### src/rtl/cnn_host_loader_if.sv
// Host byte stream: 8-bit command/payload bytes with valid/ready handshake.
// Latency: wires only, no storage.
// Backpressure: a byte transfers on a rising edge where s_valid && s_ready.
//
// Signals: s_data (byte), s_valid (source has a byte), s_ready (sink accepts).
// Modports: master = host side that drives bytes, slave = loader side.
interface cnn_host_loader_if;
  logic [7:0] s_data;
  logic       s_valid;
  logic       s_ready;

  modport master (output s_data, output s_valid, input s_ready);
  modport slave  (input s_data, input s_valid, output s_ready);
endinterface

### src/rtl/cnn_host_loader.sv
// Stream-to-parallel loader: assembles kernels, FC weights and the image for the CNN core.
// Latency: write strobe / start pulse low for one cycle, one cycle after the last byte is accepted.
// Backpressure: s_ready low during COMMIT/START_PULSE, and in IDLE for IMG/START while cnn_busy.
//
// Ports:
//   clk, rst                      clock and synchronous active-high reset
//   host (slave)                  command/payload byte stream
//   cnn_busy                      CNN is not idle
//   image_input                   2-bit signed image, [row][col]
//   feature_weights_input         2-bit signed kernel, row-major
//   feature_writeAddr             kernel slot for feature_WrEn
//   feature_WrEn                  active-low kernel write strobe
//   fullyconnected_weights_input  FC weights
//   fullyconnected_WrEn           active-low FC write strobe
//   convolution_enable            active-low start pulse
//   ready_to_start                every kernel, the FC weights and the image are loaded
//   cmd_error                     sticky protocol error
module cnn_host_loader #(
  parameter int IMAGE_WIDTH               = 12,
  parameter int IMAGE_HEIGHT              = 12,
  parameter int NUM_FEATURES              = 2,
  parameter int KERNEL_SIZE               = 3,
  parameter int FLATTENED_LENGTH          = 50,
  parameter int FULLYCONNECTED_DATA_WIDTH = 8
) (
  input  logic                                 clk,
  input  logic                                 rst,
  cnn_host_loader_if.slave                     host,
  input  logic                                 cnn_busy,
  output logic signed [1:0]                    image_input [IMAGE_HEIGHT][IMAGE_WIDTH],
  output logic signed [1:0]                    feature_weights_input [KERNEL_SIZE*KERNEL_SIZE],
  output logic [$clog2(NUM_FEATURES):0]        feature_writeAddr,
  output logic                                 feature_WrEn,
  output logic [FULLYCONNECTED_DATA_WIDTH-1:0] fullyconnected_weights_input [FLATTENED_LENGTH],
  output logic                                 fullyconnected_WrEn,
  output logic                                 convolution_enable,
  output logic                                 ready_to_start,
  output logic                                 cmd_error
);

  localparam logic [7:0] CMD_FEAT  = 8'h01;
  localparam logic [7:0] CMD_FC    = 8'h02;
  localparam logic [7:0] CMD_IMG   = 8'h03;
  localparam logic [7:0] CMD_START = 8'h04;

  localparam int KK         = KERNEL_SIZE * KERNEL_SIZE;
  localparam int MAX_LEN    = (KK > FLATTENED_LENGTH) ? KK : FLATTENED_LENGTH;
  localparam int IDX_W      = $clog2(MAX_LEN + 1);
  localparam int ROW_W      = $clog2(IMAGE_HEIGHT + 1);
  localparam int COL_W      = $clog2(IMAGE_WIDTH + 1);
  localparam int FA_W       = $clog2(NUM_FEATURES) + 1;
  localparam logic [7:0] NUM_FEAT_B = 8'(NUM_FEATURES);

  typedef enum logic [2:0] {
    ST_IDLE,
    ST_FEAT_ADDR,
    ST_FEAT_DATA,
    ST_FC_DATA,
    ST_IMG_DATA,
    ST_COMMIT,
    ST_START_PULSE
  } state_t;

  typedef enum logic [1:0] {K_FEAT, K_FC, K_IMG} kind_t;

  state_t                  state;
  kind_t                   kind;
  logic [IDX_W-1:0]        idx;
  logic [ROW_W-1:0]        row;
  logic [COL_W-1:0]        col;
  logic                    slot_bad;
  logic [NUM_FEATURES-1:0] feat_loaded;
  logic                    fc_loaded;
  logic                    image_loaded;
  logic                    accept;

  // In IDLE, IMG and START must not reach a running CNN, so they stall on the
  // byte itself; FEAT and FC only fill staging registers and go straight through.
  always_comb begin
    host.s_ready = 1'b0;
    if (!rst) begin
      case (state)
        ST_IDLE:
          host.s_ready = !(host.s_valid && cnn_busy &&
                           (host.s_data == CMD_IMG || host.s_data == CMD_START));
        ST_FEAT_ADDR, ST_FEAT_DATA, ST_FC_DATA, ST_IMG_DATA:
          host.s_ready = 1'b1;
        default:
          host.s_ready = 1'b0;
      endcase
    end
  end

  assign accept         = host.s_valid && host.s_ready;
  assign ready_to_start = (&feat_loaded) & fc_loaded & image_loaded;

  always_ff @(posedge clk) begin
    if (rst) begin
      state               <= ST_IDLE;
      kind                <= K_IMG;
      idx                 <= '0;
      row                 <= '0;
      col                 <= '0;
      slot_bad            <= 1'b0;
      feature_writeAddr   <= '0;
      feature_WrEn        <= 1'b1;
      fullyconnected_WrEn <= 1'b1;
      convolution_enable  <= 1'b1;
      feat_loaded         <= '0;
      fc_loaded           <= 1'b0;
      image_loaded        <= 1'b0;
      cmd_error           <= 1'b0;
      for (int r = 0; r < IMAGE_HEIGHT; r++)
        for (int c = 0; c < IMAGE_WIDTH; c++)
          image_input[r][c] <= '0;
      for (int i = 0; i < KK; i++)
        feature_weights_input[i] <= '0;
      for (int i = 0; i < FLATTENED_LENGTH; i++)
        fullyconnected_weights_input[i] <= '0;
    end else begin
      // Strobes are single-cycle: default high, pulled low only by COMMIT/START_PULSE.
      feature_WrEn        <= 1'b1;
      fullyconnected_WrEn <= 1'b1;
      convolution_enable  <= 1'b1;

      case (state)
        ST_IDLE: begin
          if (accept) begin
            idx <= '0;
            row <= '0;
            col <= '0;
            case (host.s_data)
              CMD_FEAT: begin
                kind  <= K_FEAT;
                state <= ST_FEAT_ADDR;
              end
              CMD_FC: begin
                kind  <= K_FC;
                state <= ST_FC_DATA;
              end
              CMD_IMG: begin
                kind  <= K_IMG;
                state <= ST_IMG_DATA;
              end
              CMD_START: begin
                if (ready_to_start) state <= ST_START_PULSE;
                else                cmd_error <= 1'b1;
              end
              default: cmd_error <= 1'b1;
            endcase
          end
        end

        ST_FEAT_ADDR: begin
          if (accept) begin
            // An out-of-range slot still consumes its payload so the stream
            // stays framed, but leaves the CNN-facing kernel state untouched.
            if (host.s_data < NUM_FEAT_B) begin
              feature_writeAddr <= FA_W'(host.s_data);
              slot_bad          <= 1'b0;
            end else begin
              slot_bad  <= 1'b1;
              cmd_error <= 1'b1;
            end
            state <= ST_FEAT_DATA;
          end
        end

        ST_FEAT_DATA: begin
          if (accept) begin
            if (!slot_bad)
              for (int i = 0; i < KK; i++)
                if (idx == IDX_W'(i)) feature_weights_input[i] <= host.s_data[1:0];
            if (idx == IDX_W'(KK - 1)) state <= ST_COMMIT;
            else                       idx   <= idx + 1'b1;
          end
        end

        ST_FC_DATA: begin
          if (accept) begin
            for (int i = 0; i < FLATTENED_LENGTH; i++)
              if (idx == IDX_W'(i))
                fullyconnected_weights_input[i] <= FULLYCONNECTED_DATA_WIDTH'(host.s_data);
            if (idx == IDX_W'(FLATTENED_LENGTH - 1)) state <= ST_COMMIT;
            else                                     idx   <= idx + 1'b1;
          end
        end

        ST_IMG_DATA: begin
          if (accept) begin
            for (int r = 0; r < IMAGE_HEIGHT; r++)
              for (int c = 0; c < IMAGE_WIDTH; c++)
                if (row == ROW_W'(r) && col == COL_W'(c))
                  image_input[r][c] <= host.s_data[1:0];
            if (col == COL_W'(IMAGE_WIDTH - 1)) begin
              col <= '0;
              if (row == ROW_W'(IMAGE_HEIGHT - 1)) state <= ST_COMMIT;
              else                                 row   <= row + 1'b1;
            end else begin
              col <= col + 1'b1;
            end
          end
        end

        ST_COMMIT: begin
          case (kind)
            K_FEAT: begin
              if (!slot_bad) begin
                feature_WrEn <= 1'b0;
                for (int i = 0; i < NUM_FEATURES; i++)
                  if (feature_writeAddr == FA_W'(i)) feat_loaded[i] <= 1'b1;
              end
            end
            K_FC: begin
              fullyconnected_WrEn <= 1'b0;
              fc_loaded           <= 1'b1;
            end
            default: image_loaded <= 1'b1;
          endcase
          state <= ST_IDLE;
        end

        ST_START_PULSE: begin
          convolution_enable <= 1'b0;
          state              <= ST_IDLE;
        end

        default: state <= ST_IDLE;
      endcase
    end
  end

endmodule
### src/flat_wrapper.sv
// flat-port wrapper written by rule: the top's interface ports become plain ports
module cnn_host_loader_flat 
#(
  parameter int IMAGE_WIDTH               = 12,
  parameter int IMAGE_HEIGHT              = 12,
  parameter int NUM_FEATURES              = 2,
  parameter int KERNEL_SIZE               = 3,
  parameter int FLATTENED_LENGTH          = 50,
  parameter int FULLYCONNECTED_DATA_WIDTH = 8
)
  (clk, rst, cnn_busy, image_input, feature_weights_input, feature_writeAddr, feature_WrEn, fullyconnected_weights_input, fullyconnected_WrEn, convolution_enable, ready_to_start, cmd_error, host_s_data, host_s_valid, host_s_ready);
  cnn_host_loader_if host_i ();
  input  logic clk;
  input  logic rst;
  input  logic cnn_busy;
  output logic signed [1:0] image_input[IMAGE_HEIGHT][IMAGE_WIDTH];
  output logic signed [1:0] feature_weights_input[KERNEL_SIZE*KERNEL_SIZE];
  output logic [$clog2(NUM_FEATURES):0] feature_writeAddr;
  output logic feature_WrEn;
  output logic [FULLYCONNECTED_DATA_WIDTH-1:0] fullyconnected_weights_input[FLATTENED_LENGTH];
  output logic fullyconnected_WrEn;
  output logic convolution_enable;
  output logic ready_to_start;
  output logic cmd_error;
  input wire logic [$bits(host_i.s_data)-1:0] host_s_data;
  input wire logic [$bits(host_i.s_valid)-1:0] host_s_valid;
  output wire logic [$bits(host_i.s_ready)-1:0] host_s_ready;
  assign host_i.s_data = host_s_data;
  assign host_i.s_valid = host_s_valid;
  assign host_s_ready = host_i.s_ready;
  cnn_host_loader #(.IMAGE_WIDTH(IMAGE_WIDTH), .IMAGE_HEIGHT(IMAGE_HEIGHT), .NUM_FEATURES(NUM_FEATURES), .KERNEL_SIZE(KERNEL_SIZE), .FLATTENED_LENGTH(FLATTENED_LENGTH), .FULLYCONNECTED_DATA_WIDTH(FULLYCONNECTED_DATA_WIDTH)) u_core (.clk(clk), .rst(rst), .host(host_i), .cnn_busy(cnn_busy), .image_input(image_input), .feature_weights_input(feature_weights_input), .feature_writeAddr(feature_writeAddr), .feature_WrEn(feature_WrEn), .fullyconnected_weights_input(fullyconnected_weights_input), .fullyconnected_WrEn(fullyconnected_WrEn), .convolution_enable(convolution_enable), .ready_to_start(ready_to_start), .cmd_error(cmd_error));
endmodule
### config.mk
export PLATFORM = asap7
export DESIGN_NAME = cnn_host_loader_flat
export DESIGN_NICKNAME = d
export VERILOG_FILES = /design/src/rtl/cnn_host_loader_if.sv /design/src/rtl/cnn_host_loader.sv /design/src/flat_wrapper.sv
export SDC_FILE = /design/constraint.sdc
export NUM_CORES = 1
export LEC_CHECK = 0
export BUFFER_PORTS_ARGS = -buffer_cell BUFx2_ASAP7_75t_R
export CORE_MARGIN = 1.5
export CORE_UTILIZATION = 38
export CORNER = TC
export DETAILED_ROUTE_END_ITERATION = 12
export GPL_TIMING_DRIVEN = 0
export SKIP_LAST_GASP = 1
export SLEW_MARGIN = 15
export SYNTH_ARGS = -nofsm -noshare
export SYNTH_HDL_FRONTEND = slang
export SYNTH_SLANG_ARGS = --single-unit
### constraint.sdc
# times in ps, capacitances in fF
create_clock -name clk -period 435 [get_ports clk]
set_clock_uncertainty 5 [all_clocks]
set_input_delay 43.5 -clock clk [delete_from_list [all_inputs] [get_ports clk]]
set_output_delay 43.5 -clock clk [all_outputs]
set_load 1 [all_outputs]
### asap7_excerpts/config.mk
# Excerpt of asap7/config.mk
# A value set with ?= is a default, which the design's own settings replace.
export DONT_USE_CELLS          = *x1p*_ASAP7* *xp*_ASAP7*
export DONT_USE_CELLS          += SDF* ICG*
export IO_PLACER_H             ?= M4
export IO_PLACER_V             ?= M5
export PLACE_DENSITY ?= 0.60
export MIN_ROUTING_LAYER       ?= M2
export MIN_CLK_ROUTING_LAYER   ?= M4
export MAX_ROUTING_LAYER       ?= M7
### asap7_excerpts/tech.lef
# Excerpt of asap7/lef/asap7_tech_1x_201209.lef
LAYER M1
  TYPE ROUTING ;
  DIRECTION VERTICAL ;
  PITCH 0.036 ;
  WIDTH 0.018 ;
END M1
LAYER M2
  TYPE ROUTING ;
  DIRECTION HORIZONTAL ;
  WIDTH 0.018 ;
  PITCH 0.045 0.036 ;
END M2
LAYER M3
  TYPE ROUTING ;
  DIRECTION VERTICAL ;
  PITCH 0.036 ;
  WIDTH 0.018 ;
END M3
LAYER M4
  TYPE ROUTING ;
  DIRECTION HORIZONTAL ;
  PITCH 0.048 ;
  WIDTH 0.024 ;
END M4
LAYER M5
  TYPE ROUTING ;
  DIRECTION VERTICAL ;
  PITCH 0.048 ;
  WIDTH 0.024 ;
END M5
LAYER M6
  TYPE ROUTING ;
  DIRECTION HORIZONTAL ;
  PITCH 0.064 ;
  WIDTH 0.032 ;
END M6
LAYER M7
  TYPE ROUTING ;
  DIRECTION VERTICAL ;
  PITCH 0.064 ;
  WIDTH 0.032 ;
  TYPE ROUTING ;
  DIRECTION VERTICAL ;
END M7
# Excerpt of asap7/lef/asap7sc7p5t_28_R_1x_220121a.lef
SITE asap7sc7p5t
  CLASS CORE ;
  SIZE 0.054 BY 0.270 ;
END asap7sc7p5t
### asap7_excerpts/setRC.tcl
# Excerpt of asap7/setRC.tcl
# kohm/um and fF/um, for estimates until the routed wires are extracted.
set_layer_rc -layer M2 -resistance 4.62311E-02 -capacitance 1.84542E-01
set_layer_rc -layer M3 -resistance 3.63251E-02 -capacitance 1.53955E-01
set_layer_rc -layer M4 -resistance 2.03083E-02 -capacitance 1.89434E-01
set_layer_rc -layer M5 -resistance 1.93005E-02 -capacitance 1.71593E-01
set_layer_rc -layer M6 -resistance 1.18619E-02 -capacitance 1.76146E-01
set_layer_rc -layer M7 -resistance 1.25311E-02 -capacitance 1.47030E-01
set_wire_rc -signal -resistance 3.23151E-02 -capacitance 1.73323E-01
set_wire_rc -clock -resistance 5.13971E-02 -capacitance 1.44549E-01
### asap7_excerpts/cells.lib
/* An excerpt, not the whole library; the values are those that the flow read. Cells: for some kinds
   of gate, the type with the most instances after synthesis (run 1). It also covers part of the
   worst setup path after layout (run 1). Some of that path's arcs have their delay table, with only
   the index points near the path's slews and loads. Of an arc's conditions, only those that set its
   delay on the path are kept. All files have the units and conditions of the first. Other cells,
   attributes and tables are omitted. */
/* asap7/lib/NLDM/asap7sc7p5t_AO_RVT_TT_nldm_211120.lib.gz */
library (asap7sc7p5t_AO_RVT_TT_nldm_211120) {
  delay_model : table_lookup;
  capacitive_load_unit (1,ff);
  leakage_power_unit : "1pW";
  time_unit : "1ps";
  voltage_unit : "1V";
  nom_temperature : 25;
  nom_voltage : 0.7;
  operating_conditions (PVT_0P7V_25C) {
    process : 1;
    temperature : 25;
    voltage : 0.7;
  }
  lu_table_template (delay_template_7x7_x1) {
    variable_1 : input_net_transition;
    variable_2 : total_output_net_capacitance;
  }
  cell (AOI211x1_ASAP7_75t_R) {
    area : 0.17496;
    pin (Y) {
      direction : output;
      function : "(!A1 * !B * !C) + (!A2 * !B * !C)";
      timing () {
        related_pin : "B";
        timing_sense : negative_unate;
        timing_type : combinational;
        when : "(!A1 * A2 * !C)";
        cell_rise (delay_template_7x7_x1) {
          index_1 ("20, 40");
          index_2 ("2.88, 5.76");
          values ( \
            "29.4314, 46.1178", \
            "34.4912, 51.2719" \
          );
        }
      }
    }
    pin (A1) {
      direction : input;
      capacitance : 0.821352;
    }
    pin (A2) {
      direction : input;
      capacitance : 0.905058;
    }
    pin (B) {
      direction : input;
      capacitance : 0.880672;
    }
    pin (C) {
      direction : input;
      capacitance : 0.96419;
    }
  }
}
/* asap7/lib/NLDM/asap7sc7p5t_INVBUF_RVT_TT_nldm_220122.lib.gz */
library (asap7sc7p5t_INVBUF_RVT_TT_nldm_211120) {
  lu_table_template (delay_template_7x7_x1) {
    variable_1 : input_net_transition;
    variable_2 : total_output_net_capacitance;
  }
  cell (BUFx2_ASAP7_75t_R) {
    area : 0.0729;
    pin (Y) {
      direction : output;
      function : "A";
      timing () {
        related_pin : "A";
        timing_sense : positive_unate;
        timing_type : combinational;
        cell_fall (delay_template_7x7_x1) {
          index_1 ("20, 40");
          index_2 ("1.44, 2.88");
          values ( \
            "23.8343, 26.8191", \
            "30.2713, 33.4216" \
          );
        }
      }
    }
    pin (A) {
      direction : input;
      capacitance : 0.534279;
    }
  }
  cell (INVx1_ASAP7_75t_R) {
    area : 0.04374;
    leakage_power () {
      value : 51.1588;
    }
    pin (Y) {
      direction : output;
      function : "!A";
      timing () {
        related_pin : "A";
        timing_sense : negative_unate;
        timing_type : combinational;
        cell_fall (delay_template_7x7_x1) {
          index_1 ("10, 20, 40, 80");
          index_2 ("1.44, 2.88");
          values ( \
            "10.1596, 14.8368", \
            "13.3743, 18.4017", \
            "17.8226, 24.5832", \
            "23.7179, 33.1966" \
          );
        }
      }
    }
    pin (A) {
      direction : input;
      capacitance : 0.619928;
    }
  }
}
/* asap7/lib/NLDM/asap7sc7p5t_OA_RVT_TT_nldm_211120.lib.gz */
library (asap7sc7p5t_OA_RVT_TT_nldm_211120) {
  cell (OA211x2_ASAP7_75t_R) {
    area : 0.11664;
    leakage_power () {
      value : 158.446;
    }
    pin (Y) {
      direction : output;
      function : "(A1 * B * C) + (A2 * B * C)";
    }
    pin (A1) {
      direction : input;
      capacitance : 0.488092;
    }
    pin (A2) {
      direction : input;
      capacitance : 0.516908;
    }
    pin (B) {
      direction : input;
      capacitance : 0.393812;
    }
    pin (C) {
      direction : input;
      capacitance : 0.404454;
    }
  }
}
/* asap7/lib/NLDM/asap7sc7p5t_SEQ_RVT_TT_nldm_220123.lib */
library (asap7sc7p5t_SEQ_RVT_TT_nldm_220123) {
  lu_table_template (delay_template_7x7) {
    variable_1 : input_net_transition;
    variable_2 : total_output_net_capacitance;
  }
  cell (DFFHQNx1_ASAP7_75t_R) {
    area : 0.2916;
    leakage_power () {
      value : 229.737;
    }
    pin (QN) {
      direction : output;
      function : "IQN";
      timing () {
        related_pin : "CLK";
        timing_sense : non_unate;
        timing_type : rising_edge;
        cell_rise (delay_template_7x7) {
          index_1 ("10, 20, 40");
          index_2 ("0.72, 1.44, 2.88");
          values ( \
            "48.6113, 53.4897, 61.4278", \
            "51.8696, 56.7494, 64.6866", \
            "57.2704, 62.1524, 70.0953" \
          );
        }
      }
    }
    pin (CLK) {
      direction : input;
      capacitance : 0.474736;
    }
    pin (D) {
      direction : input;
      capacitance : 0.558822;
    }
    ff (IQN,IQNN) {
      clocked_on : "CLK";
      next_state : "!D";
    }
  }
}
/* asap7/lib/NLDM/asap7sc7p5t_SIMPLE_RVT_TT_nldm_211120.lib.gz */
library (asap7sc7p5t_SIMPLE_RVT_TT_nldm_211120) {
  lu_table_template (delay_template_7x7_x1) {
    variable_1 : input_net_transition;
    variable_2 : total_output_net_capacitance;
  }
  cell (AND3x2_ASAP7_75t_R) {
    area : 0.10206;
    pin (Y) {
      direction : output;
      function : "(A * B * C)";
      timing () {
        related_pin : "C";
        timing_sense : positive_unate;
        timing_type : combinational;
        cell_rise (delay_template_7x7_x1) {
          index_1 ("40, 80");
          index_2 ("2.88, 5.76, 11.52");
          values ( \
            "38.6783, 45.7225, 58.0722", \
            "43.8043, 50.9881, 63.4838" \
          );
        }
      }
    }
    pin (A) {
      direction : input;
      capacitance : 0.590458;
    }
    pin (B) {
      direction : input;
      capacitance : 0.550805;
    }
    pin (C) {
      direction : input;
      capacitance : 0.584114;
    }
  }
  cell (NAND2x1_ASAP7_75t_R) {
    area : 0.08748;
    pin (Y) {
      direction : output;
      function : "(!A) + (!B)";
      timing () {
        related_pin : "B";
        timing_sense : negative_unate;
        timing_type : combinational;
        cell_fall (delay_template_7x7_x1) {
          index_1 ("10, 20, 40");
          index_2 ("0.72, 1.44, 2.88");
          values ( \
            "8.14373, 10.2745, 14.4145", \
            "10.2158, 13.1088, 17.7457", \
            "12.9037, 16.8992, 23.1671" \
          );
        }
      }
    }
    pin (A) {
      direction : input;
      capacitance : 0.990183;
    }
    pin (B) {
      direction : input;
      capacitance : 0.990331;
    }
  }
  cell (OR2x6_ASAP7_75t_R) {
    area : 0.17496;
    pin (Y) {
      direction : output;
      function : "(A) + (B)";
      timing () {
        related_pin : "B";
        timing_sense : positive_unate;
        timing_type : combinational;
        cell_rise (delay_template_7x7_x1) {
          index_1 ("40, 80");
          index_2 ("2.88, 5.76, 11.52, 23.04");
          values ( \
            "31.6177, 34.4032, 38.8947, 47.0527", \
            "40.7316, 43.5883, 48.3014, 56.5471" \
          );
        }
      }
    }
    pin (A) {
      direction : input;
      capacitance : 1.01676;
    }
    pin (B) {
      direction : input;
      capacitance : 1.00292;
    }
  }
}
After elaboration in Yosys (flattened, before gate mapping)

Cells that the tools add are included.

Register bits: 736
Word-level logic and storage cells: 747

Add/sub/neg operators: 3
Magnitude comparators: 1
Equal/unequal tests: 100
Multiplexer cells: 39
Bitwise logic cells: 6
Reductions and logical operators: 380

Operator list:

| operator                                                              | count |
|---|---|
| 3-bit AND reduction                                                   | 197 |
| 1-bit logical AND                                                     | 147 |
| 6-bit equality test, second input constant                            | 18 |
| 6-bit by 5-bit equality test with 1-bit output, second input constant | 16 |
| 6-bit by 4-bit equality test with 1-bit output, second input constant | 8 |
| 4-bit AND reduction                                                   | 11 |
| 4-bit by 3-bit equality test with 1-bit output, second input constant | 8 |
| 4-bit equality test, second input constant                            | 8 |
| 3-bit two-way mux                                                     | 10 |
| 6-bit two-way mux                                                     | 5 |
| 6-bit by 3-bit equality test with 1-bit output, second input constant | 4 |
| 4-bit two-way mux                                                     | 6 |
| 2-bit by 1-bit != test with 1-bit output, second input constant       | 9 |
| 6-bit case mux with 3 select lines                                    | 1 |
| 4-bit by 2-bit equality test with 1-bit output, second input constant | 4 |
| 8-bit by 2-bit equality test with 1-bit output, second input constant | 2 |
| 4-bit case mux with 2 select lines                                    | 2 |
| 3-bit case mux with 5 select lines                                    | 1 |
| 6-bit by 2-bit equality test with 1-bit output, second input constant | 2 |
| 3-bit case mux with 4 select lines                                    | 1 |
| 6-bit AND reduction                                                   | 2 |
| 11-bit AND reduction                                                  | 1 |
| 2-bit != test, second input constant                                  | 5 |
| 3-bit equality test, second input constant                            | 3 |
| 30 further kinds                                                      | 58 |

Logic depth before layout (Yosys ltp)

Gate-level depths: netlist (run 1).

Depth after elaboration: 9
Mapped depth: 11
Mapped depth without buffers: 6

Worst setup path before layout (run 1)

OpenSTA, ideal clock, no wires.

Kind: input port to flip-flop
From: input port host_s_data[4]
To: register u_core.fullyconnected_weights_input[95] (netlist name)
Library setup time: 20.0 ps
Arrival: 367.6 ps
Setup slack: 42.4 ps
Stages on the path: 11
Buffers on the path: 5
Cells stage by stage: BUFx3 > OR4x1 > OR5x1 > BUFx3 > AO21x1 > BUFx2 > AND4x1 > BUFx3 > BUFx3 > NOR3x1 > AO21x1

Longest elaborated chain between the ends: 8
Elaborated cells between the ends (all ways): 9
Those cells by class: eq/ne: 2; mux: 2; reduce/logical: 5

RTL lines:

| item                                                                                                             | RTL line               | source |
|---|---|---|
| start: declaration                                                                                               | flat_wrapper.sv:25     | `input wire logic [$bits(host_i.s_data)-1:0] host_s_data;` |
| 8-bit by 2-bit equality test with 1-bit output or 8-bit by 3-bit equality test with 1-bit output (tied branches) | cnn_host_loader.sv:85  | `(host.s_data == CMD_IMG \|\| host.s_data == CMD_START));` |
| 1-bit logical OR *                                                                                               | cnn_host_loader.sv:85  |  |
| 1-bit logical AND *                                                                                              | cnn_host_loader.sv:84  | `host.s_ready = !(host.s_valid && cnn_busy &&` |
| 1-bit logical NOT *                                                                                              | cnn_host_loader.sv:84  |  |
| 1-bit case mux with 2 select lines *                                                                             | cnn_host_loader.sv:82  | `case (state)` |
| 1-bit two-way mux *                                                                                              | cnn_host_loader.sv:81  | `if (!rst) begin` |
| 1-bit logical AND *                                                                                              | cnn_host_loader.sv:94  | `assign accept = host.s_valid && host.s_ready;` |
| 3-bit AND reduction (no line) *                                                                                  | n/a                    |  |
| end signal: indexed assignment                                                                                   | cnn_host_loader.sv:183 | `fullyconnected_weights_input[i] <= FULLYCONNECTED_DATA_WIDTH'(host.s_data);` |
| end: declaration                                                                                                 | cnn_host_loader.sv:34  | `output logic [FULLYCONNECTED_DATA_WIDTH-1:0] fullyconnected_weights_input [FLATTENED_LENGTH],` |

Mark *: on every way between the ends. The rest lies on a longest branch, timed or not.
A chain may end at the register's enable or synchronous reset.

Worst setup path after layout (run 1)

From: register u_core.state[2]
To: output port host_s_ready

Longest elaborated chain between the ends: 4
Elaborated cells between the ends (all ways): 8
Those cells by class: eq/ne: 4; mux: 2; reduce/logical: 2

RTL lines:

| item                                                                   | RTL line               | source |
|---|---|---|
| start: declaration                                                     | cnn_host_loader.sv:66  | `state_t state;` |
| start signal: assignment                                               | cnn_host_loader.sv:99  | `state <= ST_IDLE;` |
| start signal: assignment                                               | cnn_host_loader.sv:135 | `state <= ST_FEAT_ADDR;` |
| start signal: assignment                                               | cnn_host_loader.sv:139 | `state <= ST_FC_DATA;` |
| 3-bit by 1-bit equality test with 1-bit output (tied with other cells) | cnn_host_loader.sv:82  |  |
| 4-bit OR reduction                                                     | cnn_host_loader.sv:82  |  |
| 1-bit case mux with 2 select lines *                                   | cnn_host_loader.sv:82  |  |
| 1-bit two-way mux *                                                    | cnn_host_loader.sv:81  |  |
| end: declaration                                                       | flat_wrapper.sv:27     | `output wire logic [$bits(host_i.s_ready)-1:0] host_s_ready;` |

Marked as above.

Cells and area after synthesis (run 1), for the excerpt's cell types

Cells by type:

| cell type                     | count | area (µm²) |
|---|---|---|
| INVx1                         | 748   | 32.718 |
| DFFHQNx1                      | 736   | 214.618 |
| OA211x2                       | 652   | 76.049 |
| NAND2x1                       | 531   | 46.452 |
| BUFx2                         | 299   | 21.797 |
| AOI211x1                      | 7     | 1.225 |
| types not in the excerpt (27) | 715   | 70.728 |
| all cells                     | 3688  | 463.586 |

Slew, load and delay along the final worst setup path (run 1)

Loads are pin plus wire capacitance. Wire resistance can move a delay away from a plain table lookup.

Kind: flip-flop to output port
Clock arrival at the launching flip-flop: 103.2 ps

Arcs:

| cell type | pins    | edge in and out | wire delay to the input (ps) | input slew (ps) | fanout | load (fF) | cell delay (ps) | output arrival (ps) |
|---|---|---|---|---|---|---|---|---|
| DFFHQNx1  | CLK->QN | rise->rise      | 0.0                          | 17.1            | 1      | 0.56      | 49.8            | 153.0 |
| BUFx2     | A->Y    | rise->rise      | 0.0                          | 15.9            | 10     | 9.04      | 36.3            | 189.3 |
| AND3x2    | C->Y    | rise->rise      | 0.4                          | 45.4            | 5      | 4.66      | 43.4            | 233.1 |
| NAND2x1   | B->Y    | rise->fall      | 0.7                          | 30.0            | 3      | 2.83      | 20.1            | 254.0 |
| AOI211x1  | B->Y    | fall->rise      | 0.3                          | 25.3            | 2      | 4.12      | 37.4            | 291.7 |
| OR2x6     | B->Y    | rise->rise      | 1.5                          | 65.1            | 10     | 9.42      | 42.2            | 335.4 |
| INVx1     | A->Y    | rise->fall      | 2.4                          | 23.8            | 1      | 2.30      | 17.2            | 354.9 |
| BUFx2     | A->Y    | fall->fall      | 0.5                          | 21.4            | 1      | 1.31      | 24.0            | 379.4 |

Arrival: 379.6 ps
Data required time: 386.5 ps
Setup slack: 6.9 ps

==> metrics list, run 1 <==
* Run status: complete, no violations
- The initial utilization of the core area, before any placement, comes to 0.385.
- In the final layout, the share of cells above drive strength 1 is 0.414.
- The min-delay analysis places its worst path in the category in2reg.
- Synth warn: 1
* Num Clock Sinks: 736
- Worst path slowest cell: DFFHQNx1_ASAP7_75t_R
- Data arrives at the worst endpoint at roughly 380 ps.
- For this run, the register share of the synthesized area comes to 0.463.
- Maximum fanout along the worst path: 10
- Compared with the post-synthesis result, the final layout area differs by 17.4%.
- Syn Nets: 3700
- The signal on the critical path passes through BUFx2, AND3x2, NAND2x1, AOI211x1, OR2x6, INVx1, BUFx2.
* Iteration-0 DRC Markers: ~1000
* Number of clock buffers inserted by TritonCTS: 43
- Final routed wire length divided by cell count: 3.68 um
* Number of unique standard cell types used by synthesis: 33
* Maximum clock rate: ~2300 MHz
- The worst setup path is launched from a flop.
- Core Area: 1210 um^2
- TritonCTS built the clock tree.
- Power spread over the standard cell area amounts to 6770 nW/um^2.
- The via count of the first global-routing pass was 32400.
* H-tree level count: 2
* Netlist area before placement: 464 um^2
* Mapped Avg Cell Area: 0.126 um^2
- Final Critical Period: 428 ps
- The net count of the finished layout is 4468.
- Across all layers, the routed design uses 38800 vias.
- The root buffer cell chosen for the clock tree is BUFx8_ASAP7_75t_R.
- The final number of hold-violating endpoints is 0.
- GPL Wtd Cong: 0.602
* Static leakage power: 577 nW
- Count of buffer and inverter cells on the critical path: 3
- Count of final max-slew check failures: 0
- Post-detailed-route DRC marker count: 0
- Measured against its own limit, the worst slew margin works out to 0.603.
- The critical path is of the reg2out type.
- Worst Path Required: a little under 400 ps
* Maximum number of pins on one net before global-route repair: 24
* Least setup slack across all paths after layout: 6.94 ps
* Row count: 128
- For the pin with the worst max-slew slack, the measured transition is about 130 ps.
- Period Utilization, post-route: 0.984
- During I/O placement, the number of pins put on the boundary was 726.
- The cell count after synthesis came out at 3688.
- CTS Buffer Depth: 3
* Seq cells post-synth: 736
- GRT Util Overall: 0.140
- DRT Pass-1 Iters: 4
- STA classifies the critical path endpoint as an output pin.
- Buffers placed on the I/O ports in this run total ~720.
- Most used cell, CP: BUFx2_ASAP7_75t_R
- Largest vdd supply drop: 3.47 mV
- Max-cap violations in this run came to 0.
- Among cell families on the critical path, the largest total delay comes from simple AND/OR/NAND/NOR gates.
* Delay of the slowest cell on the worst path: 50 ps
- Vias per cell: between 8 and 9
- Global routing finished with a remaining overflow of 0.
* Clock latency on the worst-skew pair: 105 ps
- Clock-pin slew on the worst setup and hold paths: 17 ps
* Detailed Route WL: 17.7 mm
- Timing analysis after detailed placement gives a worst setup slack of -62.9 ps.
* Die span in y: 37.9 um
- Antenna Nets Post-Route: 0
- Unrepaired setup endpoints after global routing: yes
- The floorplan step defined a die boundary enclosing between 1000 and 1500 um^2.
- The die is 37.9 um wide.
- Once detailed placement completed, the half-perimeter wirelength came to between 10 and 15 mm.
- The first global-routing pass estimated 23.7 mm of wire.
* Overall power: 3.68 mW
* Inserted Diodes: 0
- Setup total negative slack: 0 ps
- Setup violations remaining at the end of the flow were counted as 0.
==> layer usage <==
metal  wire, um  global-route usage  up-vias  part of all wire
M7            0                   0        -                 0
M6           15                   0        0           0.00085
M5          504              0.0221       12             0.028
M4         2270              0.0562      530              0.13
M3         8340               0.284     3032              0.47
M2         6560               0.320    21600              0.37
M1            -                   -    13700                 -
==> cells in the final DEF, fill, tap and decap left out, types with 22 or more instances in the layout <==
master                Yosys  layout
NOR3x1_ASAP7_75t_R       53      53
OR4x1_ASAP7_75t_R       117     117
AND3x1_ASAP7_75t_R       28      27
OR3x1_ASAP7_75t_R        66      66
BUFx2_ASAP7_75t_R       299    1023
OA211x2_ASAP7_75t_R     652     652
DFFHQNx1_ASAP7_75t_R    736     736
AND4x1_ASAP7_75t_R       26      26
BUFx3_ASAP7_75t_R        19      22
AO21x1_ASAP7_75t_R      275     274
NAND2x1_ASAP7_75t_R     531     530
INVx1_ASAP7_75t_R       748     747
AND2x2_ASAP7_75t_R       42      42
BUFx16f_ASAP7_75t_R       0      38
==> final timing paths <==
kind / from / end / slack [ps] / cells after the start
max: u_core.state[2] / host_s_ready / 7 / 7
min: host_s_valid / u_core.image_input[189] / 10 / 4
max reg2reg: u_core.state[2] / u_core.fullyconnected_weights_input[23] / 7 / 10
min reg2reg: u_core.fc_loaded / u_core.fc_loaded / 48 / 1
==> report_power, final <==
group,switching [mW],total (mW),internal (mW)
Sequential,0.000405,2.00,2.00
Combinational,0.108,0.138,0.0292
Clock,0.774,1.54,0.766
==> metrics by stage <==
step / cells / hold WS, ps / utilization / instance area, um^2
floorplan: 3688 / 44.9 / - / 464
global placement: 4725 / 47.1 / 0.436 / 525
detailed placement: 4725 / 47.5 / 0.436 / 525
CTS: 4813 / 1.27 / 0.451 / 544
global route: 4811 / 0.847 / 0.451 / 544
finish: 4811 / 10.0 / 0.451 / 544
==> timing repair <==
| action | 4_1_cts | 5_1_grt |
|---|---|---|
| gates resized for setup | 7 | 1 |
| hold buffers | 8 | 0 |
| endpoints found under the setup margin | 5 | 5 |
| pin swaps | 1 | 1 |
| endpoints found under the hold margin | 26 | 0 |
| setup buffers | 2 | 0 |
==> flip-flops by register name (all words and copies together) (netlist names) <==
name	cells
u_core.kind	2
u_core.feature_WrEn	1
u_core.image_input	288
u_core.row	4
u_core.fullyconnected_WrEn	1
u_core.cmd_error	1
u_core.slot_bad	1
u_core.state	3
u_core.fc_loaded	1
u_core.feature_weights_input	18
u_core.fullyconnected_weights_input	400
u_core.feature_writeAddr	2
u_core.feat_loaded	2
u_core.col	4
u_core.image_loaded	1
u_core.convolution_enable	1
u_core.idx	6
==> cells in the mapped netlist, drive strengths merged <==
| master | count | area share |
|---|---|---|
| OR3 | 66 | 0.012 |
| AND2 | 42 | 0.0079 |
| AO21 | 275 | 0.052 |
| AO221 | 2 | 0.00063 |
| OAI21 | 11 | 0.0028 |
| AOI211 | 7 | 0.0026 |
| OA211 | 652 | 0.16 |
| BUF | 328 | 0.053 |
| NAND2 | 531 | 0.10 |
| XNOR2 | 1 | 0.00035 |
| INV | 748 | 0.071 |
| OA22 | 1 | 0.00031 |
| OA21 | 9 | 0.0020 |
| NOR3 | 54 | 0.019 |
| NOR2 | 20 | 0.0040 |
| DFFHQN | 736 | 0.46 |
| NAND3 | 1 | 0.00035 |
| AND4 | 26 | 0.0057 |
| AND5 | 3 | 0.00075 |
| OR2 | 15 | 0.0028 |
| OA31 | 1 | 0.00047 |
| OR4 | 117 | 0.026 |
| AOI21 | 6 | 0.0015 |
| OR5 | 5 | 0.0013 |
| AO33 | 3 | 0.00094 |
| AND3 | 28 | 0.0053 |
==> final cells by class <==
cell class | count | area, um^2
Sequential cell | 736 | 215
Buffer | 325 | 24.6
Fill cell | 6501 | 662
Clock buffer | 59 | 15.4
Tap cell | 321 | 9.36
Inverter | 748 | 32.7
Timing Repair Buffer | 726 | 53.0
Clock inverter | 20 | 2.67
Multi-Input combinational cell | 1876 | 192
==> logic make-up after synthesis <==
kind of cell	synth area share
AND/OR/NAND/NOR	0.186
AO/OA/AOI/OAI	0.227
flip-flops	0.463
XOR/XNOR	0.000346
buffers and inverters	0.124
==> worst min-delay path: stages <==
cell                 delay [ps]
BUFx2_ASAP7_75t_R            28
INVx1_ASAP7_75t_R            17
OR5x1_ASAP7_75t_R            30
OAI21x1_ASAP7_75t_R          12
Power figures use the tool's default switching activity.
==> inputs of run 2 (changes only) <==
--- a/config.mk
+++ b/config.mk
@@ -11,6 +11,7 @@
 export CORNER = TC
 export DETAILED_ROUTE_END_ITERATION = 12
 export GPL_TIMING_DRIVEN = 0
+export PLACE_DENSITY = 0.69
 export SKIP_LAST_GASP = 1
 export SLEW_MARGIN = 15
 export SYNTH_ARGS = -nofsm -noshare
==> run 2 against run 1 <==
  * Register-to-register slack better by 4 ps
  * First-iteration DRC count is 9.8% higher
  * Clock-buffer cell count is 8 higher
  * Sequential power hardly changed
  * Sequential share of layout area is 0.055 points lower
  * Non-clock buffer count is 1 higher
  * Utilization is 0.063 points higher
  * Flip-flop and latch count stayed put
  * Final area is 0.14% higher
  * Critical path depth stayed put
  * Total power is 1.3% higher
  * Worst setup slack better by 3.9 ps
==> metrics list, run 2 (same netlist as run 1, synthesis figures left out) <==
* Run status: complete, no violations
- Layout net count: 4468
- Number of flip-flops in the largest register: 400
- The analysis attributes to cell leakage a power of 579 nW.
* Critical path class: reg2out
- For this block, wires on M2 add up to 6.18 mm.
* Buffers added on ports: 716
* Total number of vias: 38900
- In this run the core area contains 128 standard-cell rows.
- From left edge to right edge, the die measures 37.9 um.
* Root buffer cell: BUFx8_ASAP7_75t_R
- Maximum capacitance violations: 0
* Vias per cell: a little over 8
- The worst path needs between 400 and 500 ps of the cycle, external delays included.
- The max-slew violation count was 0.
- Fraction of final layout cells with drive strength greater than 1: 0.414
* Fill cells: 6164
- For this run, the share of the core covered by cells in the final layout is 0.452.
- Max-Slew Margin vs Limit: 0.622
* Final HPWL DP: 13.6 mm
* Worst Path Required: 387 ps
* Total length of routed M4 wires: 2.67 mm
- Hold timing on the final database bottoms out at a slack of between 9 and 10 ps.
- Maximum clock rate: roughly 2400 MHz
- The tightest min-delay check is of the in2reg type.
* Worst EP arrival: 376 ps
- Clock latency on the worst-skew pair: 104 ps
* Hold violation count in the final report: 0
* Final routed wire length divided by cell count: 3.69 um
- Largest vdd supply drop: roughly 3.3 mV
* Inserted Diodes: 0
- GPL Wtd Cong: 0.613
- Maximum fanout along the worst path: 10
* Clock tree from TritonCTS: built
- Dividing the final minimum period by the clock period gives 0.975.
- For the pin with the worst max-slew slack, the measured transition is 121 ps.
- Summed over all nets, wire length on M3 after detailed routing comes to a little over 8 mm.
* Die ar.: 1440 um^2
- Antenna Nets Post-Route: 0
- Vias in the first global route: roughly 32000
* Highest-count cells in the layout ignoring fill and taps: 1022 x BUFx2_ASAP7_75t_R, 747 x INVx1_ASAP7_75t_R, 736 x DFFHQNx1_ASAP7_75t_R
- Most flops, register: u_core.fullyconnected_weights_input
- Leaving out fill and tap cells, the most frequent cell in the layout is BUFx2_ASAP7_75t_R.
* Unrepaired setup endpoints after global routing: yes
- After clock tree synthesis, the clock-pin slew on the worst setup and hold paths is 19 ps.
- The largest individual stage delay along the critical path comes from the cell DFFHQNx1_ASAP7_75t_R.
- Number of clock buffers inserted by TritonCTS: 42
- H-tree level count: 2
- Counting along the longest clock path gives a buffer depth of 3.
- Pin placement for this block handled 726 I/O pins.
* Congestion Overflow GR: 0
* Delay of the slowest cell on the worst path: 58 ps
- Crit-path cells: BUFx3, AO21x2, NAND2x2, BUFx4f, OR2x6, INVx1, BUFx2
- GRT Util Overall: 0.140
- Multi-input gate area: 192 um^2
- The worst setup path is captured at an output pin.
- Setup violations remaining at the end of the flow were counted as 0.
- Sequential Area: 215 um^2
* Power density cells: 6850 nW/um^2
- Core Area: 1210 um^2
- Die span in y: 37.9 um
- The routed design has 17.7 mm of wire.
- Area growth from synthesis to layout: 17.5%
* First-pass GRT wire length: around 24 mm
- For this block, the initial DRC count from the detailed router was ~1100.
- Registers with the most flip-flops: u_core.fullyconnected_weights_input: 400 flops, u_core.image_input: 288 flops, u_core.feature_weights_input: 18 flops
* Initial standard-cell utilization of the core: 0.385
* Maximum number of pins on one net before global-route repair: 25
- The first detailed-routing pass took 4 iterations.
- Num Clock Sinks: ~740
- The worst setup path is launched from a flop.
* Post-detailed-route DRC marker count: 0
==> run 2: layout make-up <==
class / instances / share of cell area
multi-input cells: 1876 / 0.352
plain buffers: 327 / 0.0454
clock inverters: 11 / 0.00318
well taps: 321 / 0.0172
clock buffers: 67 / 0.0313
repair buffers: 725 / 0.0971
inverters: 748 / 0.0601
flip-flops and latches: 736 / 0.394
==> run 2: path summary, 6_finish.rpt <==
path         depth (start not counted)                                       end  slack (ps)             start
min                                  4  u_core.fullyconnected_weights_input[190]          10    host_s_data[6]
max                                  7                              host_s_ready          11   u_core.state[1]
max reg2reg                         10  u_core.fullyconnected_weights_input[373]          12   u_core.state[2]
min reg2reg                          1                          u_core.fc_loaded          47  u_core.fc_loaded
==> run 2: metal layers <==
layer / GRT usage / up-vias / part of all wire
M4: 0.0670 / 531 / 0.15
M3: 0.280 / 3549 / 0.46
M7: 0 / - / 0
M5: 0.0287 / 12 / 0.036
M1: - / 13700 / -
M2: 0.311 / 21200 / 0.35
M6: 0 / 0 / 0.00079
==> run 2: through the flow <==
| stage | area, um^2 | std cells | setup WS [ps] | total power, mW | TNS, ps |
|---|---|---|---|---|---|
| final | 545 | 4811 | 10.8 | 3.73 | 0 |
| after global routing | 545 | 4811 | -4.18 | 3.78 | -4.18 |
| after CTS | 545 | 4810 | -4.41 | 3.72 | -4.41 |
| after detailed placement | 525 | 4725 | -47.6 | 2.21 | -2236 |
| after global placement | 525 | 4725 | -45.5 | 2.21 | -2173 |
| after floorplan | 464 | 3688 | 42.4 | 2.16 | 0 |
==> run 2: worst max-delay path: cells and delay by family, from the launching register on <==
| kind | cells | cell delay [ps] |
|---|---|---|
| DFF | 1 | 58 |
| and+or+nand+nor | 2 | 61 |
| buffers and inverters | 4 | 108 |
| AOI/OAI and AO/OA | 1 | 40 |
==> run 2: power by group <==
group          internal, mW  leakage (nW)  switching (mW)
clock                 0.826          27.7           0.763
combinational        0.0292           390           0.109
sequential             2.00           161        0.000406
==> run 2: repair_timing <==
item	in CTS	in global routing
setup endpoints to repair	5	15
pin swaps	1	2
hold buffers	7	0
hold endpoints to repair	21	0
setup buffers	1	1
gates resized for setup	5	5
==> inputs of run 3 (changes only) <==
--- a/config.mk
+++ b/config.mk
@@ -6,12 +6,12 @@
 export NUM_CORES = 1
 export LEC_CHECK = 0
 export BUFFER_PORTS_ARGS = -buffer_cell BUFx2_ASAP7_75t_R
-export CORE_MARGIN = 1.5
-export CORE_UTILIZATION = 38
+export CORE_MARGIN = 1
+export CORE_UTILIZATION = 56
 export CORNER = TC
 export DETAILED_ROUTE_END_ITERATION = 12
 export GPL_TIMING_DRIVEN = 0
-export PLACE_DENSITY = 0.69
+export PLACE_DENSITY = 0.91
 export SKIP_LAST_GASP = 1
 export SLEW_MARGIN = 15
 export SYNTH_ARGS = -nofsm -noshare
==> run 3 against run 2 <==
  * Combinational power is 4% lower
  * Clock-buffer cell count stayed put
  * Critical path type is now reg2reg
  * Register-to-register slack got worse by 6 ps
  * Non-clock buffer count shrank 7
  * Die area decreased by 34%
  * Final area shrank 0.75%
  * Utilization is 21 points higher
  * Worst setup slack worse by 4.9 ps
  * Final cell count shrank 1.4%
  * Highest routed layer is now M7
==> metrics list, run 3 (same netlist as run 1, synthesis figures left out) <==
* Run status: complete, no violations
- Worst Path Required: between 500 and 600 ps
* Crit-path cells: BUFx2, INVx2, OR3x1, OR3x1, BUFx2, OR4x1, BUFx2, BUFx2, NAND2x1, OA211x2
- Num Clock Sinks: 736
* Most flops, register: u_core.fullyconnected_weights_input
* Die span in y: 30.8 um
- After floorplanning, the core was divided into 106 placement rows.
- Count of final max-slew check failures: 0
- Antenna Nets Post-Route: 0
* CTS Buffer Depth: 3
- After detailed routing, the average wire length per cell comes to about 3.3 um.
* Final non-filler cell area: 541 um^2
- The share of total power dissipated in sequential elements is 0.554.
* Die ar.: 947 um^2
* Startpoint types: flop
* Io pins: 726
- Congestion Overflow GR: 0
- In this run the critical register-to-register path is captured at u_core.fullyconnected_weights_input[358].
- Post-detailed-route DRC marker count: 0
- Layout net count: between 4000 and 5000
* Die width: between 30 and 40 um
- On the worst path, the slowest cell contributes a delay of 51 ps.
- Detailed Route WL: 15.4 mm
* Maximum clock rate: 2330 MHz
* Max-Slew Margin vs Limit: 0.650
- The tree is rooted in a BUFx8_ASAP7_75t_R.
* Inserted Diodes: 0
* Maximum number of pins on one net before global-route repair: 25
- The worst hold path belongs to the class in2reg.
- The internal power of the cells totals 2.80 mW.
- Switching power total: 0.815 mW
- Clock latency on the worst-skew pair: 98 ps
* Dominant delay contributor by cell family on the critical path: buffers and inverters
- Area after detailed placement: 524 um^2
* First-pass GRT wire length: 21.3 mm
- The largest registers in the layout are u_core.fullyconnected_weights_input: 400 flops, u_core.image_input: 288 flops, u_core.feature_weights_input: 18 flops.
- The number of cells on the worst reg-to-reg path is 10.
- IR analysis of the VDD net gives a maximum drop of 2.95 mV.
- GPL Wtd Cong: 0.640
- Flop-to-flop setup slack: 6 ps
- For this configuration, the core starts out at a cell density of 0.564.
- The startpoint identified for the worst register-to-register timing path is u_core.state[2].
* Worst EP arrival: between 500 and 600 ps
- Following the worst setup path forward leads to its endpoint at u_core.fullyconnected_weights_input[358].
- The H-tree generated during clock tree synthesis spans 2 levels.
- Highest-count cells in the layout ignoring fill and taps: 1020 x BUFx2_ASAP7_75t_R, 747 x INVx1_ASAP7_75t_R, 736 x DFFHQNx1_ASAP7_75t_R
- In the global route stage, overall resource usage came out at 0.187.
- Wl on M2: 4.59 mm
- Of the total power, the share spent switching nets is 0.225.
- Leading cell type in the layout, fill and taps excluded: BUFx2_ASAP7_75t_R
* Buffers added on ports: 716
- Number of flip-flops in the largest register: 400
* Count of buffer and inverter cells on the critical path: 5
- Dividing the final minimum period by the clock period gives 0.986.
- Along the worst path, the maximum fanout reaches 10.
* Final Critical Period: about 430 ps
- Hold violation count in the final report: 0
- Vias in the first global route: 33700
- The cell that appears most often on the critical path is BUFx2_ASAP7_75t_R.
* Share of total power in combinational logic: 0.036
* Unrepaired setup endpoints after global routing: no
* Critical path class: reg2reg
* Worst Setup End Kind: flop
- The slowest stage of the critical path is the DFFHQNx1_ASAP7_75t_R cell.
* Critical path origin: u_core.state[2]
- The first routing iteration left around 1300 violations.
- The total area inside the core boundary comes to roughly 800 um^2.
* Maximum capacitance violations: 0
- For this run, the detailed router's first-pass iteration total came to 5.
- Final HPWL DP: 11.7 mm
- Dividing the detail-routed via count by the number of cells gives 8.24.
- Power density cells: 6690 nW/um^2
- Detailed routing inserted a total of 39100 vias.
- Relative to the synthesized area, the layout overhead comes to 16.6%.
- Total length of routed M4 wires: 2.78 mm
- Counting buffers and inverters, the worst setup path is 10 cells deep.
- Measured slew at the worst slew-check pin: 112 ps
- Fraction of power consumed by the clock network: 0.409
* Number of clock buffers inserted by TritonCTS: 40
- Setup violations remaining at the end of the flow were counted as 0.
- Clock tree from TritonCTS: built
* Fraction of final layout cells with drive strength greater than 1: 0.413
- Across all hold checks on the routed design, the worst slack comes to 7.40 ps.
- In this run the static leakage power is approximately 580 nW.
* Sum of M3 wire segment lengths after detailed routing: 7.26 mm
* Clock-pin slew on the worst setup and hold paths: ~18 ps
==> run 3: power by group through the flow <==
stage / Sequential, mW / Clock, mW / Combinational, mW
finish: 2.00 / 1.48 / 0.132
global route: 2.00 / 1.52 / 0.133
CTS: 2.01 / 1.47 / 0.127
detailed placement: 2.08 / 0 / 0.126
global placement: 2.08 / 0 / 0.126
floorplan: 2.08 / 0 / 0.0853
==> run 3: metal layers <==
metal	GRT usage	share of wire	vias up
M6	0.0000664	0.00071	4
M7	0.00130	0.00078	-
M3	0.381	0.47	4198
M5	0.0517	0.049	15
M2	0.401	0.30	20500
M4	0.0788	0.18	689
M1	-	-	13600
==> run 3: repair_timing <==
| item | CTS | global route |
|---|---|---|
| gates resized for setup | 7 | 1 |
| setup endpoints to repair | 5 | 4 |
| hold buffers | 2 | 0 |
| setup buffers | 2 | 0 |
| endpoints found under the hold margin | 5 | 0 |
| pin swaps | 1 | 0 |
==> run 3: worst min-delay path: stages <==
cell,delay [ps]
BUFx2_ASAP7_75t_R,22
INVx1_ASAP7_75t_R,15
NAND2x1_ASAP7_75t_R,11
OA211x2_ASAP7_75t_R,31
==> run 3: area by class of cell <==
class | count | area (um^2)
timing repair buffer | 720 | 52.5
fill | 3940 | 282
clock buffer | 67 | 16.1
multi-input combinational | 1876 | 192
sequential | 736 | 215
tap | 266 | 7.76
buffer | 325 | 24.6
inverter | 748 | 32.7
clock inverter | 4 | 0.671
==> run 3: through the flow <==
step	utilization	setup WS (ps)	setup TNS, ps	std cells	power [mW]
final	0.658	5.89	0	4742	3.62
after global routing	0.658	1.98	0	4742	3.65
after floorplan	-	42.4	0	3688	2.16
after global placement	0.637	-33.1	-1089	4670	2.20
after CTS	0.658	-3.94	-3.94	4745	3.60
after detailed placement	0.637	-37.7	-1321	4670	2.20
==> run 3: worst min path at each step <==
stage / cells past startpoint / slack, ps / to / start
floorplan: 1 / 45 / u_core.fc_loaded / u_core.fc_loaded
global placement: 1 / 46 / u_core.fc_loaded / u_core.fc_loaded
detailed placement: 1 / 46 / u_core.fc_loaded / u_core.fc_loaded
CTS: 3 / 1 / u_core.fullyconnected_weights_input[309] / host_s_data[5]
global route: 4 / 3 / u_core.feature_weights_input[16] / host_s_data[0]
finish: 4 / 7 / u_core.feature_weights_input[16] / host_s_data[0]
